### config.mk
export PLATFORM = ihp-sg13g2
export DESIGN_NAME = layer_sequencer
export DESIGN_NICKNAME = d
export VERILOG_FILES = /design/src/rtl/model_seq_pkg.sv /design/src/rtl/sat_counter.sv /design/src/rtl/layer_sequencer.sv
export SDC_FILE = /design/constraint.sdc
export NUM_CORES = 1
export LEC_CHECK = 0
export ABC_AREA = 1
export BUFFER_PORTS_ARGS = -buffer_cell sg13g2_buf_1
export CAP_MARGIN = 40
export CORE_MARGIN = 25
export CORE_UTILIZATION = 35
export CTS_BUF_LIST = sg13g2_buf_16
export DETAILED_ROUTE_END_ITERATION = 10
export PLACE_DENSITY_LB_ADDON = 0.08
export SYNTH_ARGS = -nofsm -noshare
export SYNTH_HDL_FRONTEND = slang
export SYNTH_HIERARCHICAL = 1
export SYNTH_SLANG_ARGS = --single-unit
### constraint.sdc
create_clock -name clk -period 1.9 [get_ports clk]
set_input_delay 0.095 -clock clk [delete_from_list [all_inputs] [get_ports clk]]
set_output_delay 0.095 -clock clk [all_outputs]
set_load 0.005 [all_outputs]
### src/rtl/model_seq_pkg.sv
// model_seq_pkg: shared state encoding and default sizing for the layer sequencer
// Holds the FSM state enum, the NUM_LAYERS/CNT_W/TIMEOUT defaults and the cur_layer width.
package model_seq_pkg;
    typedef enum logic [1:0] {IDLE, RUN, DONE, ERROR} state_t;
    localparam int NUM_LAYERS_DEF = 4;
    localparam int CNT_W_DEF      = 24;
    localparam int TIMEOUT_DEF    = 2000000;
    localparam int LAYER_W        = $clog2(NUM_LAYERS_DEF);
endpackage

### src/rtl/sat_counter.sv
// sat_counter: up-counter that clears synchronously and sticks at all-ones
// Ports: clk, reset (async active-low), clr (sync clear, wins over en),
//        en (count enable), cnt (current count).
module sat_counter #(
    parameter int W = 24
) (
    input  logic         clk,
    input  logic         reset,
    input  logic         clr,
    input  logic         en,
    output logic [W-1:0] cnt
);
    always_ff @(posedge clk or negedge reset) begin
        if (!reset) cnt <= '0;
        else if (clr) cnt <= '0;
        else if (en && cnt != '1) cnt <= cnt + 1'b1;
    end
endmodule

### src/rtl/layer_sequencer.sv
// layer_sequencer: launches a chain of layers one after another and times each one
// Ports: clk, reset (async active-low); start/clear control; busy/done/error status;
//        layer_reset/layer_valid drive each layer, layer_done returns its completion level;
//        cur_layer is the active or failing layer; total_cycles is the last run length;
//        stat_sel picks a layer whose cycle count appears on stat_cycles one cycle later.
module layer_sequencer
    import model_seq_pkg::*;
#(
    parameter int NUM_LAYERS = NUM_LAYERS_DEF,
    parameter int CNT_W      = CNT_W_DEF,
    parameter int TIMEOUT    = TIMEOUT_DEF
) (
    input  logic                          clk,
    input  logic                          reset,
    input  logic                          start,
    input  logic                          clear,
    output logic                          busy,
    output logic                          done,
    output logic                          error,
    output logic [NUM_LAYERS-1:0]         layer_reset,
    output logic [NUM_LAYERS-1:0]         layer_valid,
    input  logic [NUM_LAYERS-1:0]         layer_done,
    output logic [$clog2(NUM_LAYERS)-1:0] cur_layer,
    output logic [CNT_W-1:0]              total_cycles,
    input  logic [$clog2(NUM_LAYERS)-1:0] stat_sel,
    output logic [CNT_W-1:0]              stat_cycles
);
    localparam int LW = $clog2(NUM_LAYERS);
    localparam logic [NUM_LAYERS-1:0] ONE = 1;
    localparam logic [CNT_W-1:0] TMO_LAST = CNT_W'(TIMEOUT - 1);
    localparam logic [LW-1:0] LAST = LW'(NUM_LAYERS - 1);

    state_t state, state_d;
    logic [LW-1:0] cur_d;
    logic [NUM_LAYERS-1:0] rst_d, valid_d;
    logic launch0, advance, run;
    logic [CNT_W-1:0] timer;
    logic [CNT_W-1:0] layer_cnt [NUM_LAYERS];

    assign run = state == RUN;

    always_ff @(posedge clk or negedge reset) begin
        if (!reset) state <= IDLE;
        else state <= state_d;
    end

    // Done of the active layer is checked before the timeout so a layer finishing
    // on its last allowed cycle still advances; other layers' done bits are ignored.
    always_comb begin
        state_d = state;
        cur_d   = cur_layer;
        rst_d   = layer_reset;
        valid_d = '0;
        launch0 = 1'b0;
        advance = 1'b0;
        case (state)
            IDLE: begin
                rst_d = '1;
                cur_d = '0;
                if (start && !clear) begin
                    state_d = RUN;
                    rst_d   = ~ONE;
                    valid_d = ONE;
                    launch0 = 1'b1;
                end
            end
            RUN: begin
                if (clear) begin
                    state_d = IDLE;
                    rst_d   = '1;
                    cur_d   = '0;
                end else if (layer_done[cur_layer]) begin
                    if (cur_layer == LAST) state_d = DONE;
                    else begin
                        advance = 1'b1;
                        cur_d   = cur_layer + 1'b1;
                        rst_d   = layer_reset & ~(ONE << cur_d);
                        valid_d = ONE << cur_d;
                    end
                end else if (timer == TMO_LAST) state_d = ERROR;
            end
            default: begin
                if (clear) begin
                    state_d = IDLE;
                    rst_d   = '1;
                    cur_d   = '0;
                end
            end
        endcase
    end

    always_ff @(posedge clk or negedge reset) begin
        if (!reset) begin
            busy        <= 1'b0;
            done        <= 1'b0;
            error       <= 1'b0;
            layer_reset <= '1;
            layer_valid <= '0;
            cur_layer   <= '0;
            stat_cycles <= '0;
        end else begin
            busy        <= state_d == RUN;
            done        <= state_d == DONE;
            error       <= state_d == ERROR;
            layer_reset <= rst_d;
            layer_valid <= valid_d;
            cur_layer   <= cur_d;
            stat_cycles <= layer_cnt[stat_sel];
        end
    end

    // Counters run on every RUN cycle, including the one where done is sampled;
    // the timer restarts at each layer launch.
    sat_counter #(.W(CNT_W)) u_timer (
        .clk(clk), .reset(reset), .clr(launch0 | advance), .en(run), .cnt(timer)
    );

    sat_counter #(.W(CNT_W)) u_total (
        .clk(clk), .reset(reset), .clr(launch0), .en(run), .cnt(total_cycles)
    );

    for (genvar g = 0; g < NUM_LAYERS; g++) begin : g_layer
        sat_counter #(.W(CNT_W)) u_cnt (
            .clk(clk), .reset(reset), .clr(launch0),
            .en(run && cur_layer == LW'(g)), .cnt(layer_cnt[g])
        );
    end
endmodule

==> results of run 1 <==
## final cells by class
| cell class | count | area, um2 |
|---|---|---|
| Clock buffer | 49 | 2220 |
| Clock inverter | 9 | 49.0 |
| Fill cell | 3402 | 29700 |
| Inverter | 133 | 735 |
| Multi-Input combinational cell | 1009 | 9220 |
| Sequential cell | 183 | 8980 |
| Timing Repair Buffer | 341 | 3020 |
## worst paths after layout
check,startpoint,to,slack (ps),cells after the start
setup reg to reg,g_layer[3].u_cnt/cnt[0]$_DFFE_PN0P_,g_layer[3].u_cnt/cnt[18]$_DFFE_PN0P_,-40,13
min in group asynchronous,reset,g_layer[1].u_cnt/cnt[12]$_DFFE_PN0P_,110,2
setup / recovery,g_layer[3].u_cnt/cnt[0]$_DFFE_PN0P_,g_layer[3].u_cnt/cnt[18]$_DFFE_PN0P_,-40,13
hold / removal,start,layer_valid[0]$_DFF_PN0_,100,4
max in group asynchronous,reset,u_timer/cnt[18]$_DFFE_PN0P_,1250,4
hold reg to reg,layer_reset[3]$_DFFE_PN1P_,layer_reset[3]$_DFFE_PN1P_,290,2
## metrics by stage
stage / setup TNS [ps] / instance area [um2] / worst slack [ps] / util (%)
floorplan: 0 / 19300 / 141 / -
global placement: -560 / 20800 / -52.4 / 38.6
detailed placement: -1230 / 20800 / -76.6 / 38.6
CTS: 0 / 23100 / 1.68 / 42.8
global route: -11680 / 24200 / -177 / 45.0
finish: -395 / 24200 / -40.7 / 45.0
## worst max-delay path, cell delays in order, from the launching register on
cell and delay (ps):
dfrbpq_1 180, nand3_1 160, nor3_2 130, nand4_1 100, buf_2 110, nor3_2 130, nand4_1 190, nor3_2 140
nand4_1 190, nand2_2 130, nand2_2 140, buf_8 130, nand2_2 40, nand2_2 40
## layer usage
metal	part of all wire (%)	vias to the layer above	GRT usage (%)	routed length [um]
Metal1	-	5390	-	-
Metal2	51	4590	15.7	22200
Metal3	48	96	12.4	20800
Metal4	1.1	0	0.0370	465
Metal5	0	-	0	0
## timing repair
| item | 4_1_cts | 5_1_grt |
|---|---|---|
| pin swaps | 1 | 38 |
| gates resized for setup | 1 | 158 |
| endpoints found under the hold margin | 0 | 0 |
| setup endpoints to repair | 29 | 138 |
| setup buffers | 3 | 54 |
## layout by cell type, fill, tap and decap left out, drive strengths merged
| cell type | netlist | routed |
|---|---|---|
| a21o | 2 | 2 |
| a21oi | 58 | 58 |
| a22oi | 24 | 24 |
| buf | 76 | 390 |
| dfrbpq | 183 | 183 |
| inv | 133 | 142 |
| nand2 | 370 | 370 |
| nand2b | 3 | 3 |
| nand3 | 145 | 145 |
| nand4 | 72 | 72 |
| nor2 | 144 | 144 |
| nor2b | 27 | 27 |
| nor3 | 120 | 120 |
| o21ai | 2 | 2 |
| xnor2 | 30 | 30 |
| xor2 | 12 | 12 |
## power groups by stage
stage          Clock [mW]  Combinational, mW  Sequential, mW
3_3_place_gp            0               1.94            6.90
5_1_grt              5.51               2.47            6.94
4_1_cts              5.34               1.96            6.86
6_report             5.27               2.19            6.86
3_5_place_dp            0               1.95            6.90
2_1_floorplan           0               1.20            6.78
## flip-flops by register name, summed over array words and instances (netlist names), 2 cells and up
signal             count
u_timer/cnt           24
stat_cycles           24
state                  2
layer_reset            4
g_layer.u_cnt/cnt     96
cur_layer              2
u_total/cnt           24
layer_valid            4
## cells by family (layout without fill, tap and decap cells)
kind of cell / after synthesis / in the layout / share of synthesized area [%]
XOR/XNOR: 42 / 42 / 3.17
AO/OA/AOI/OAI: 86 / 86 / 4.31
flip-flops: 183 / 183 / 46.5
AND/OR/NAND/NOR: 881 / 881 / 38.6
buffers and inverters: 209 / 532 / 7.34
==> results list, run 1 <==
* Result of the run: finished, violations left
* Violated checks: max-fanout violations, negative setup slack
- Final WS setup: -40.7 ps
- Reg clk slew, reported paths: 20 ps
- Die height: 285 um
- The netlist uses 25 different library cells.
- The synthesized netlist occupies a cell area of 19,300 um2.
* Number of hold violations in the final report: 0
- The detailed router finished its first iteration with 397 violations.
- Wire length per cell: 25.2 um
* Final HPWL DP: 32,900 um
- After detailed routing, the number of remaining DRC violations is 0.
- Vias after detailed routing: 10,100
- The first TritonRoute pass finished after 4 iterations.
- Largest cells by area after synthesis: dfrbpq_1 47%, nand2_1 13%, nand3_1 6.8%, nor2_1 5.2%, nor3_1 4.7%
- Count of H-tree levels built during CTS: 5
- The final number of max-transition violations came to 0.
* Top achievable clock speed: 515 MHz
- After layout, the worst path uses 102% of the clock period.
* Area share of the largest cell type after synthesis: 46.5%
- Via count normalized by instance count: 5.84
- CTS placed an instance of buf_16 at the clock tree root.
- Worst supply voltage drop on vdd: 0.0127 V
- Tap insertion was completed with 0 tapcells.
- Number of clock sinks: 183
- Starting Density: 35.7%
- Routability-driven placement finished with a final weighted congestion of 0.492.
- After detailed routing, the total wire length is 43,500 um.
- Placed cell count: 1,609
* All-Layer GR Usage: 6.95%
- Power spread over the standard cell area amounts to 591 nW/um2.
- The worst setup path is launched from a flop.
* Time the final worst path needs with I/O delays and setup: 1940 ps
- Data on the critical path arrives at its endpoint at 2110 ps.
- Among all cell types in the netlist, the one instantiated most often is nand2_1.
- Number of max-cap violations: 0
- Setup violations remaining at the end of the flow were counted as 16.
- Number of standard cells after synthesis: 1,401
- 0 antenna diodes ended up in the layout.
- Largest net degree at the start of global routing: 17
- Clock skew on the completed layout was measured at 4.34 ps.
- On the final layout, the worst hold slack is 100 ps.
- Portion of total power attributed to combinational logic: 15.3%
* Width of the die: 285 um
* Via count of the first global-routing pass: 10,500
* Switching Power: 3.26 mW
- Final #Nets: 1,727
* Port bufs: 70
- Setup repair after global routing could not meet its margin everywhere.
* Sum of internal, switching and leakage power: 14.3 mW
- The Yosys step of the flow raised 9 warnings.
* Cell Int Power: 11.1 mW
- The first global-routing pass estimated 67,300 um of wire.
- Global routing finished with a remaining overflow of 0.
- In this run the worst hold path is classified as primary input to flop.
- Remaining number of nets flagged by the antenna check after routing: 0
- After clock tree synthesis, the flow added hold-fix buffers numbering 0.
- Number of max-fanout violations in the final report: 1
- Post-synthesis cell type with the largest combined area: dfrbpq_1
* Ratio of cells with drive above 1 in the final layout: 15.3%
- In this run the worst path has a maximum fanout of 6.
- Core Box Area: 53,900 um2
* Maximum clock path buffer count: 3
- Share of synthesized area occupied by flip-flops and latches: 46.5%
- Top post-synthesis cells by count: 351 x nand2_1, 183 x dfrbpq_1, 145 x nand3_1
* Antenna violations before repair: 0
- The synthesized design contains 183 register bits.
- Clock latency at the later pin of the worst-skew pair: 290 ps
* Die area: 81,000 um2
- Classification of the worst setup path: flop to flop
* Top-level I/O count: 71
* Pleak: 1970 nW
* Nets in the synthesized netlist: 1,411
- STA classifies the critical path endpoint as a flop.
- Data on the critical path is required at its endpoint by 2070 ps.
- Relative max-transition margin: 89.4%
- The clock network is responsible for 36.8% of the overall power.
- Std-Cell Rows: 61
- The most used flip-flop cell after synthesis is dfrbpq_1.
* CTS buffer count: 49
- Area growth from synthesis to final layout: 25.8%
- CTS tree: built
- Switching fraction of total power: 22.8%
* Final standard cell count with taps included and fillers excluded: 1,724
* Tightest Pin Transition: 265 ps
- Syn_area_per_cell: 13.7 um2
* Sequential group share of total power: 47.9%
(Power assumes the default switching activity.)
==> inputs of run 2 (changes only) <==
--- a/config.mk
+++ b/config.mk
@@ -10,9 +10,10 @@
 export CAP_MARGIN = 40
 export CORE_MARGIN = 25
 export CORE_UTILIZATION = 35
-export CTS_BUF_LIST = sg13g2_buf_16
+export CTS_BUF_LIST = sg13g2_buf_8
 export DETAILED_ROUTE_END_ITERATION = 10
 export PLACE_DENSITY_LB_ADDON = 0.08
+export REMOVE_ABC_BUFFERS = 1
 export SYNTH_ARGS = -nofsm -noshare
 export SYNTH_HDL_FRONTEND = slang
 export SYNTH_HIERARCHICAL = 1
==> results list, run 2 (synthesized netlist as in run 1, its figures left out) <==
- Finish-stage setup viols: 22 (was 16)
* Number of max-cap violations: 0 (unchanged)
* Classification of the worst setup path: flop to flop (unchanged)
* Sum of internal, switching and leakage power: 12.2 mW (was 14.3 mW)
- Drt first-iter violations: 469 (was 397)
- The HPWL after detailed placement was 32,200 um (was 32,900 um).
* Violated checks: max-fanout violations, negative setup slack (unchanged)
- The placed cell count came to 1,588 (was 1,609).
- The flip-flop count of the largest register after layout is 96 (unchanged).
* Final #Nets: 1,726 (was 1,727)
* Ratio of cells with drive above 1 in the final layout: 17.3% (was 15.3%)
- The most frequent cell on the critical path is nand2_2 (unchanged).
* Wire length of the first global-routing pass: 66,400 um (was 67,300 um)
* Std-Cell Rows: 61 (unchanged)
* Total congestion overflow: 0 (unchanged)
- Worst reg2reg path endpoint: g_layer[0].u_cnt/cnt[4]$_DFFE_PN0P_ (was g_layer[3].u_cnt/cnt[18]$_DFFE_PN0P_)
- The critical path data required time is 2090 ps (was 2070 ps).
* Largest net degree at the start of global routing: 17 (unchanged)
- The signal arrival time at the worst endpoint came to 2140 ps (was 2110 ps).
- RSZ-0062 raised after global routing: yes (unchanged).
* Share of power burned in the clock network: 25.3% (was 36.8%)
- The total number of tap cells came to 0 (unchanged).
- Die height: 285 um (unchanged)
- The internal power was 9.24 mW (was 11.1 mW).
* Final WS setup: -44.8 ps (was -40.7 ps)
- The peak fanout along the critical path is 8 (was 6).
* Pleak: 2010 nW (was 1970 nW)
- Wire length per cell: 25.0 um (was 25.2 um)
* Result of the run: finished, violations left (unchanged)
- Area growth from synthesis to final layout: 21.5% (was 25.8%)
- The final period utilization is 102% (about the same).
- Gate family responsible for the most delay along the worst path: simple AND/OR/NAND/NOR gates (unchanged)
* Routed length on Metal3: 20,900 um (was 20,800 um)
- Element type at the critical path start: flop (unchanged)
* Length in cells of the worst reg-to-reg path: 13 (unchanged)
* R2R Path Start: g_layer[0].u_cnt/cnt[1]$_DFFE_PN0P_ (was g_layer[3].u_cnt/cnt[0]$_DFFE_PN0P_)
* Remaining number of nets flagged by the antenna check after routing: 0 (unchanged)
* Relative max-transition margin: 89.1% (was 89.4%)
- The area of the core was 53,900 um2 (unchanged).
- The worst min-delay path class is primary input to flop (unchanged).
- The final standard cell area without fillers is 23,400 um2 (was 24,200 um2).
- The initial antenna violation count came to 0 (unchanged).
- The TritonCTS clock tree is built (unchanged).
- The clock input transition at the sequential cells of the worst setup and hold paths was 30 ps (was 20 ps).
- Final standard cell count with taps included and fillers excluded: 1,723 (was 1,724)
- The reported net switching power is 2.95 mW (was 3.26 mW).
* Placed standard-cell area: 20,600 um2 (was 20,800 um2)
- Highest-delay cell along the critical path: dfrbpq_2 (was nand4_1)
- The initial cell density of the core is 35.7% (unchanged).
- Number of clock sinks: 183 (unchanged)
- Port bufs: 70 (unchanged)
- The minimum setup slack among reg-to-reg paths came to -40 ps (about the same).
* Clock skew after layout: 12.9 ps (was 4.34 ps)
* Count of H-tree levels built during CTS: 5 (unchanged)
- The layout filler cell count was 3,422 (was 3,402).
- Total routed wire length on the Metal2 layer: 21,500 um (was 22,200 um)
- Clock latency at the later pin of the worst-skew pair: 310 ps (was 290 ps)
- The overall routed net length was 43,200 um (was 43,500 um).
- RD Place Congestion: 0.508 (was 0.492)
- Worst hold path cell count: 5 (was 4)
* Largest stage delay, worst path: 200 ps (was 190 ps)
- The register cell area after layout was 8980 um2 (about the same).
* Number of buffer and inverter instances along the worst setup path: 2 (unchanged)
* Metal4 WL post-DR: 691 um (was 465 um)
* Tightest Pin Transition: 274 ps (was 265 ps)
* Commonest non-fill, non-tap cells in the layout: 271 x buf_1, 241 x nand2_1, 172 x dfrbpq_1, 145 x nand3_1, 138 x inv_1 (was 278 x buf_1, 263 x nand2_1, 175 x dfrbpq_1, 145 x nand3_1, 139 x nor2_1)
* Number of max-fanout violations in the final report: 1 (unchanged)
- The final critical path time including I/O delays and setup came to 1940 ps (about the same).
* Power per unit of standard cell area: 521 nW/um2 (was 591 nW/um2)
* Worst hold path endpoint: layer_reset[0]$_DFFE_PN1P_ (was layer_valid[0]$_DFF_PN0_)
- The portion of total power attributed to combinational logic came to 18.2% (was 15.3%).
* Reg with most FFs: g_layer.u_cnt/cnt (unchanged)
- Maximum clock path buffer count: 3 (unchanged)
* Sequential group share of total power: 56.6% (was 47.9%)
- Area of combinational cells with multiple inputs: 9310 um2 (was 9220 um2)
* Buffer cell driving the clock tree root: buf_8 (was buf_16)
- The via count of the first global-routing pass was 10,200 (was 10,500).
* All-Layer GR Usage: 6.86% (was 6.95%)
- Top-level I/O count: 71 (unchanged)
* Final max-slew violation count: 0 (unchanged)
- Count of inserted antenna diode cells: 0 (unchanged)
- The most common library cell in the layout ignoring fill and taps was buf_1 (unchanged).
- Chain of cells forming the critical path: nand3_1 -> nor3_2 -> nand4_1 -> buf_2 -> nor3_2 -> nand4_1 -> nor3_2 -> nand4_1 -> nand2_2 -> nand2_2 -> buf_8 -> nand2_2 -> nand2_2 (unchanged).
* Worst min-delay path startpoint: start (unchanged)
- Vias after detailed routing: 10,000 (was 10,100)
- Worst supply voltage drop on vdd: 0.0145 V (was 0.0127 V)
* Nature of the critical path endpoint: flop (unchanged)
- Remaining routing DRC violations: 0 (unchanged)
- The highest clock rate came to 514 MHz (was 515 MHz).
* Width of the die: 285 um (unchanged)
- The hold violation total from the final report came to 0 (unchanged).
- Pre-Repair DR Iteration Count: 4 (unchanged)
- Die area: 81,000 um2 (unchanged)
* CTS buffer count: 49 (unchanged)
* Switching fraction of total power: 24.2% (was 22.8%)
* Via count normalized by instance count: 5.81 (was 5.84)
==> run 2: what timing repair did <==
item                       CTS  global route
gates resized for setup      5           214
pin swaps                    4            41
setup buffers               12            72
hold buffers                 0             0
setup endpoints to repair   29           139
==> run 2: worst max-delay path by stage <==
stage                     cells after the start                                    to                           startpoint
final                                        13   g_layer[0].u_cnt/cnt[4]$_DFFE_PN0P_  g_layer[0].u_cnt/cnt[1]$_DFFE_PN0P_
after global routing                         13  g_layer[0].u_cnt/cnt[10]$_DFFE_PN0P_  g_layer[0].u_cnt/cnt[1]$_DFFE_PN0P_
after detailed placement                     12   g_layer[1].u_cnt/cnt[4]$_DFFE_PN0P_  g_layer[1].u_cnt/cnt[1]$_DFFE_PN0P_
after global placement                       12   g_layer[1].u_cnt/cnt[9]$_DFFE_PN0P_  g_layer[1].u_cnt/cnt[1]$_DFFE_PN0P_
after floorplan                               7   g_layer[0].u_cnt/cnt[2]$_DFFE_PN0P_                   state[0]$_DFF_PN0_
after CTS                                    12  g_layer[1].u_cnt/cnt[18]$_DFFE_PN0P_  g_layer[1].u_cnt/cnt[2]$_DFFE_PN0P_
==> run 2: cell type report <==
| type | count | area share, % |
|---|---|---|
| Sequential cell | 183 | 38.4 |
| Clock inverter | 9 | 0.209 |
| Inverter | 133 | 3.14 |
| Clock buffer | 49 | 4.94 |
| Timing Repair Buffer | 340 | 13.5 |
| Multi-Input combinational cell | 1009 | 39.8 |
==> run 2: per-stage QoR <==
step | worst slack, ps | util (%) | hold slack (ps) | setup TNS [ps]
finish | -44.8 | 43.4 | 56.1 | -667
CTS | 0.203 | 40.6 | 40.5 | 0
global placement | -150 | 38.2 | 282 | -2580
global route | -211 | 43.4 | 67.9 | -12990
detailed placement | -56.1 | 38.2 | 286 | -629
floorplan | -2470 | - | 192 | -339150
==> run 2: worst reg2reg max path: cells and delay by family (launching register included) <==
kind | cells | stage delay, ps
simple gates | 11 | 1390
buf+inv | 2 | 240
flops | 1 | 200
==> run 2: per-layer routing <==
| layer | part of all wire (%) | global-route usage, % | vias to the layer above |
|---|---|---|---|
| Metal3 | 48 | 12.3 | 123 |
| Metal2 | 50 | 15.3 | 4507 |
| Metal1 | - | - | 5373 |
| Metal5 | 0 | 0 | - |
| Metal4 | 1.6 | 0.0475 | 0 |
==> run 2: power by group through the flow <==
stage               registers, mW  logic, mW  clock network, mW
floorplan                    6.78       1.13                  0
global placement             6.94       1.82                  0
detailed placement           6.94       1.82                  0
CTS                          6.89       1.83               3.14
global route                 6.99       2.49               3.31
finish                       6.90       2.21               3.08
==> inputs of run 3 (changes only) <==
==> constraint.sdc (replaced) <==
create_clock -name clk -period 1.99 [get_ports clk]
set_input_delay 0.0995 -clock clk [delete_from_list [all_inputs] [get_ports clk]]
set_output_delay 0.0995 -clock clk [all_outputs]
set_load 0.005 [all_outputs]
==> results list, run 3 (synthesized netlist as in run 1, its figures left out) <==
- Relative max-transition margin: 89.9% (was 89.1%)
- The reported max-cap violation count is 0 (unchanged).
- Final total negative setup slack: 0 ps (was -667 ps)
- The flip-flop count of the largest register after layout came to 96 (unchanged).
* Number of clock sinks: 183 (unchanged)
- The final critical path time including I/O delays and setup is 1910 ps (was 1940 ps).
* Final WS setup: 81.3 ps (was -44.8 ps)
- The TritonCTS clock tree was built (unchanged).
- Power per unit of standard cell area: 505 nW/um2 (was 521 nW/um2)
- The initial detailed-routing violation count is 390 (was 469).
- The cell area after placement is 20,500 um2 (was 20,600 um2).
- Result of the run: finished, violations left (unchanged)
- Buffer cell driving the clock tree root: buf_8 (unchanged)
- CTS buffer count: 49 (unchanged)
* Ratio of cells with drive above 1 in the final layout: 13.6% (was 17.3%)
- The global-route wire length before repair came to 64,700 um (was 66,400 um).
* RD Place Congestion: 0.506 (was 0.508)
- Pre-Repair DR Iteration Count: 4 (unchanged)
* Number of max-fanout violations in the final report: 1 (unchanged)
- The final standard cell area without fillers was 22,700 um2 (was 23,400 um2).
- RSZ-0062 raised after global routing: yes (unchanged)
- Core Box Area: 53,900 um2 (unchanged)
* Tapcell Cnt: 0 (unchanged)
- Std-Cell Rows: 61 (unchanged)
* Number of hold violations in the final report: 0 (unchanged)
- The number of failing setup endpoints in the final timing report is 0 (was 22).
- Vias after detailed routing: 9,892 (was 10,000)
- Tightest Pin Transition: 253 ps (was 274 ps)
- The mean number of vias per cell is 5.85 (was 5.81).
* Final hold slack: 102 ps (was 56.1 ps)
- The minimum setup slack among reg-to-reg paths was 80 ps (was -40 ps).
* Port bufs: 70 (unchanged)
- The final period utilization is 95.9% (was 102%).
- Die area: 81,000 um2 (unchanged)
- Worst supply voltage drop on vdd: 0.00969 V (was 0.0145 V)
* Final max-slew violation count: 0 (unchanged)
* Element type at the critical path start: flop (unchanged)
- Starting Density: 35.7% (unchanged)
* Top-level I/O count: 71 (unchanged)
* Commonest non-fill, non-tap cells in the layout: 292 x nand2_1, 254 x buf_1, 172 x dfrbpq_1, 145 x nand3_1, 139 x nor2_1 (was 271 x buf_1, 241 x nand2_1, 172 x dfrbpq_1, 145 x nand3_1, 138 x inv_1)
* Pleak: 2030 nW (was 2010 nW)
- Classification of the worst setup path: flop to flop (unchanged)
- The type of element capturing the critical path is a flop (unchanged).
- Reg with most FFs: g_layer.u_cnt/cnt (unchanged)
- All-Layer GR Usage: 6.69% (was 6.86%)
- The register cell area after layout was 8980 um2 (unchanged).
- Clock skew after layout: 6.86 ps (was 12.9 ps)
- The initial antenna violation count came to 0 (unchanged).
- Final HPWL DP: 31,800 um (was 32,200 um)
- Top achievable clock speed: 524 MHz (was 514 MHz)
- The remaining global-route overflow was 0 (unchanged).
* Largest net degree at the start of global routing: 17 (unchanged)
* Die height: 285 um (unchanged)
- Remaining number of nets flagged by the antenna check after routing: 0 (unchanged)
- The maximum root-to-sink buffer count is 3 (unchanged).
* Wire length per cell: 24.8 um (was 25.0 um)
* Arrival time at the worst endpoint: 2100 ps (was 2140 ps)
- The remaining routing DRC violations came to 0 (unchanged).
- Area growth from synthesis to final layout: 18.1% (was 21.5%)
- The worst min-delay path class was primary input to flop (unchanged).
- Crit. Startpoint: g_layer[1].u_cnt/cnt[2]$_DFFE_PN0P_ (was g_layer[0].u_cnt/cnt[1]$_DFFE_PN0P_)
- The source-to-sink clock delay at the later pin of the worst-skew pair came to 310 ps (about the same).
- The overall routed net length came to 42,000 um (was 43,200 um).
- The final net count is 1,695 (was 1,726).
* Most frequent standard cell in the layout excluding fill and tap cells: nand2_1 (was buf_1)
- Count of H-tree levels built during CTS: 5 (unchanged)
- Crit Path Max Fanout: 8 (unchanged)
* Count of inserted antenna diode cells: 0 (unchanged)
- Violated checks: max-fanout violations (was max-fanout violations, negative setup slack).
- The area of combinational cells with multiple inputs is 9110 um2 (was 9310 um2).
- The worst slack at placement is 26.6 ps (was -56.1 ps).
* Number of filler cells placed in the layout: 3,461 (was 3,422)
- The critical path data required time came to 2180 ps (was 2090 ps).
- The via count of the first global-routing pass was 10,000 (was 10,200).
- R2R Path Start: g_layer[1].u_cnt/cnt[2]$_DFFE_PN0P_ (was g_layer[0].u_cnt/cnt[1]$_DFFE_PN0P_)
- Reg clk slew, reported paths: 30 ps (about the same)
- The startpoint of the worst hold path is clear (was start).
- Sum of internal, switching and leakage power: 11.5 mW (was 12.2 mW)
- Width of the die: 285 um (unchanged)
## run 3: changes by cell type in the layout (fill, tap and decap cells not counted), sizes merged
cell | previous run | this run
buf | 389 | 358
## run 3: layout make-up
class / count / area share, %
clock inverter: 9 / 0.215
inverter: 133 / 3.23
clock buffer: 49 / 5.08
multi-input combinational: 1009 / 40.1
sequential: 183 / 39.5
timing repair buffer: 309 / 11.9
## run 3: what timing repair did
action,in CTS,in global routing
hold buffers,0,0
setup endpoints to repair,0,134
hold endpoints to repair,0,0
resized for setup,0,138
setup buffers,0,58
## run 3: worst paths after layout
path	to	depth (start not counted)
worst max register to register	g_layer[1].u_cnt/cnt[2]$_DFFE_PN0P_	13
worst min register to register	layer_reset[3]$_DFFE_PN1P_	2
max in group asynchronous	u_timer/cnt[10]$_DFFE_PN0P_	4
worst max-delay path	g_layer[1].u_cnt/cnt[2]$_DFFE_PN0P_	13
worst min-delay path	layer_valid[3]$_DFF_PN0_	4
min in group asynchronous	g_layer[1].u_cnt/cnt[6]$_DFFE_PN0P_	1
## run 3: routing by layer
| metal | track usage (%) | up-vias | wire [um] |
|---|---|---|---|
| Metal3 | 12.1 | 95 | 20500 |
| Metal5 | 0 | - | 0 |
| Metal4 | 0.180 | 2 | 664 |
| Metal1 | - | 5324 | - |
| Metal2 | 14.7 | 4471 | 20800 |
## run 3: power by group
group | internal (mW) | switching (mW)
Combinational | 0.850 | 1.12
Clock | 1.82 | 1.12
Sequential | 6.08 | 0.491
## run 3: worst max-delay path: stages (launching register included)
cell      delay (ps)
dfrbpq_2         190
nand3_1          140
nor3_2           130
nand4_1          100
buf_2            110
nor3_2           140
nand4_1          240
nor3_2           140
nand4_1          180
nand2_2          120
buf_2            120
buf_8             80
nand3_1           70
nand2_1           50
## run 3: per-stage QoR
step	util, %	cells
global placement	38.1	1578
CTS	40.3	1636
floorplan	-	1325
detailed placement	38.1	1578
global route	42.2	1692
finish	42.2	1692
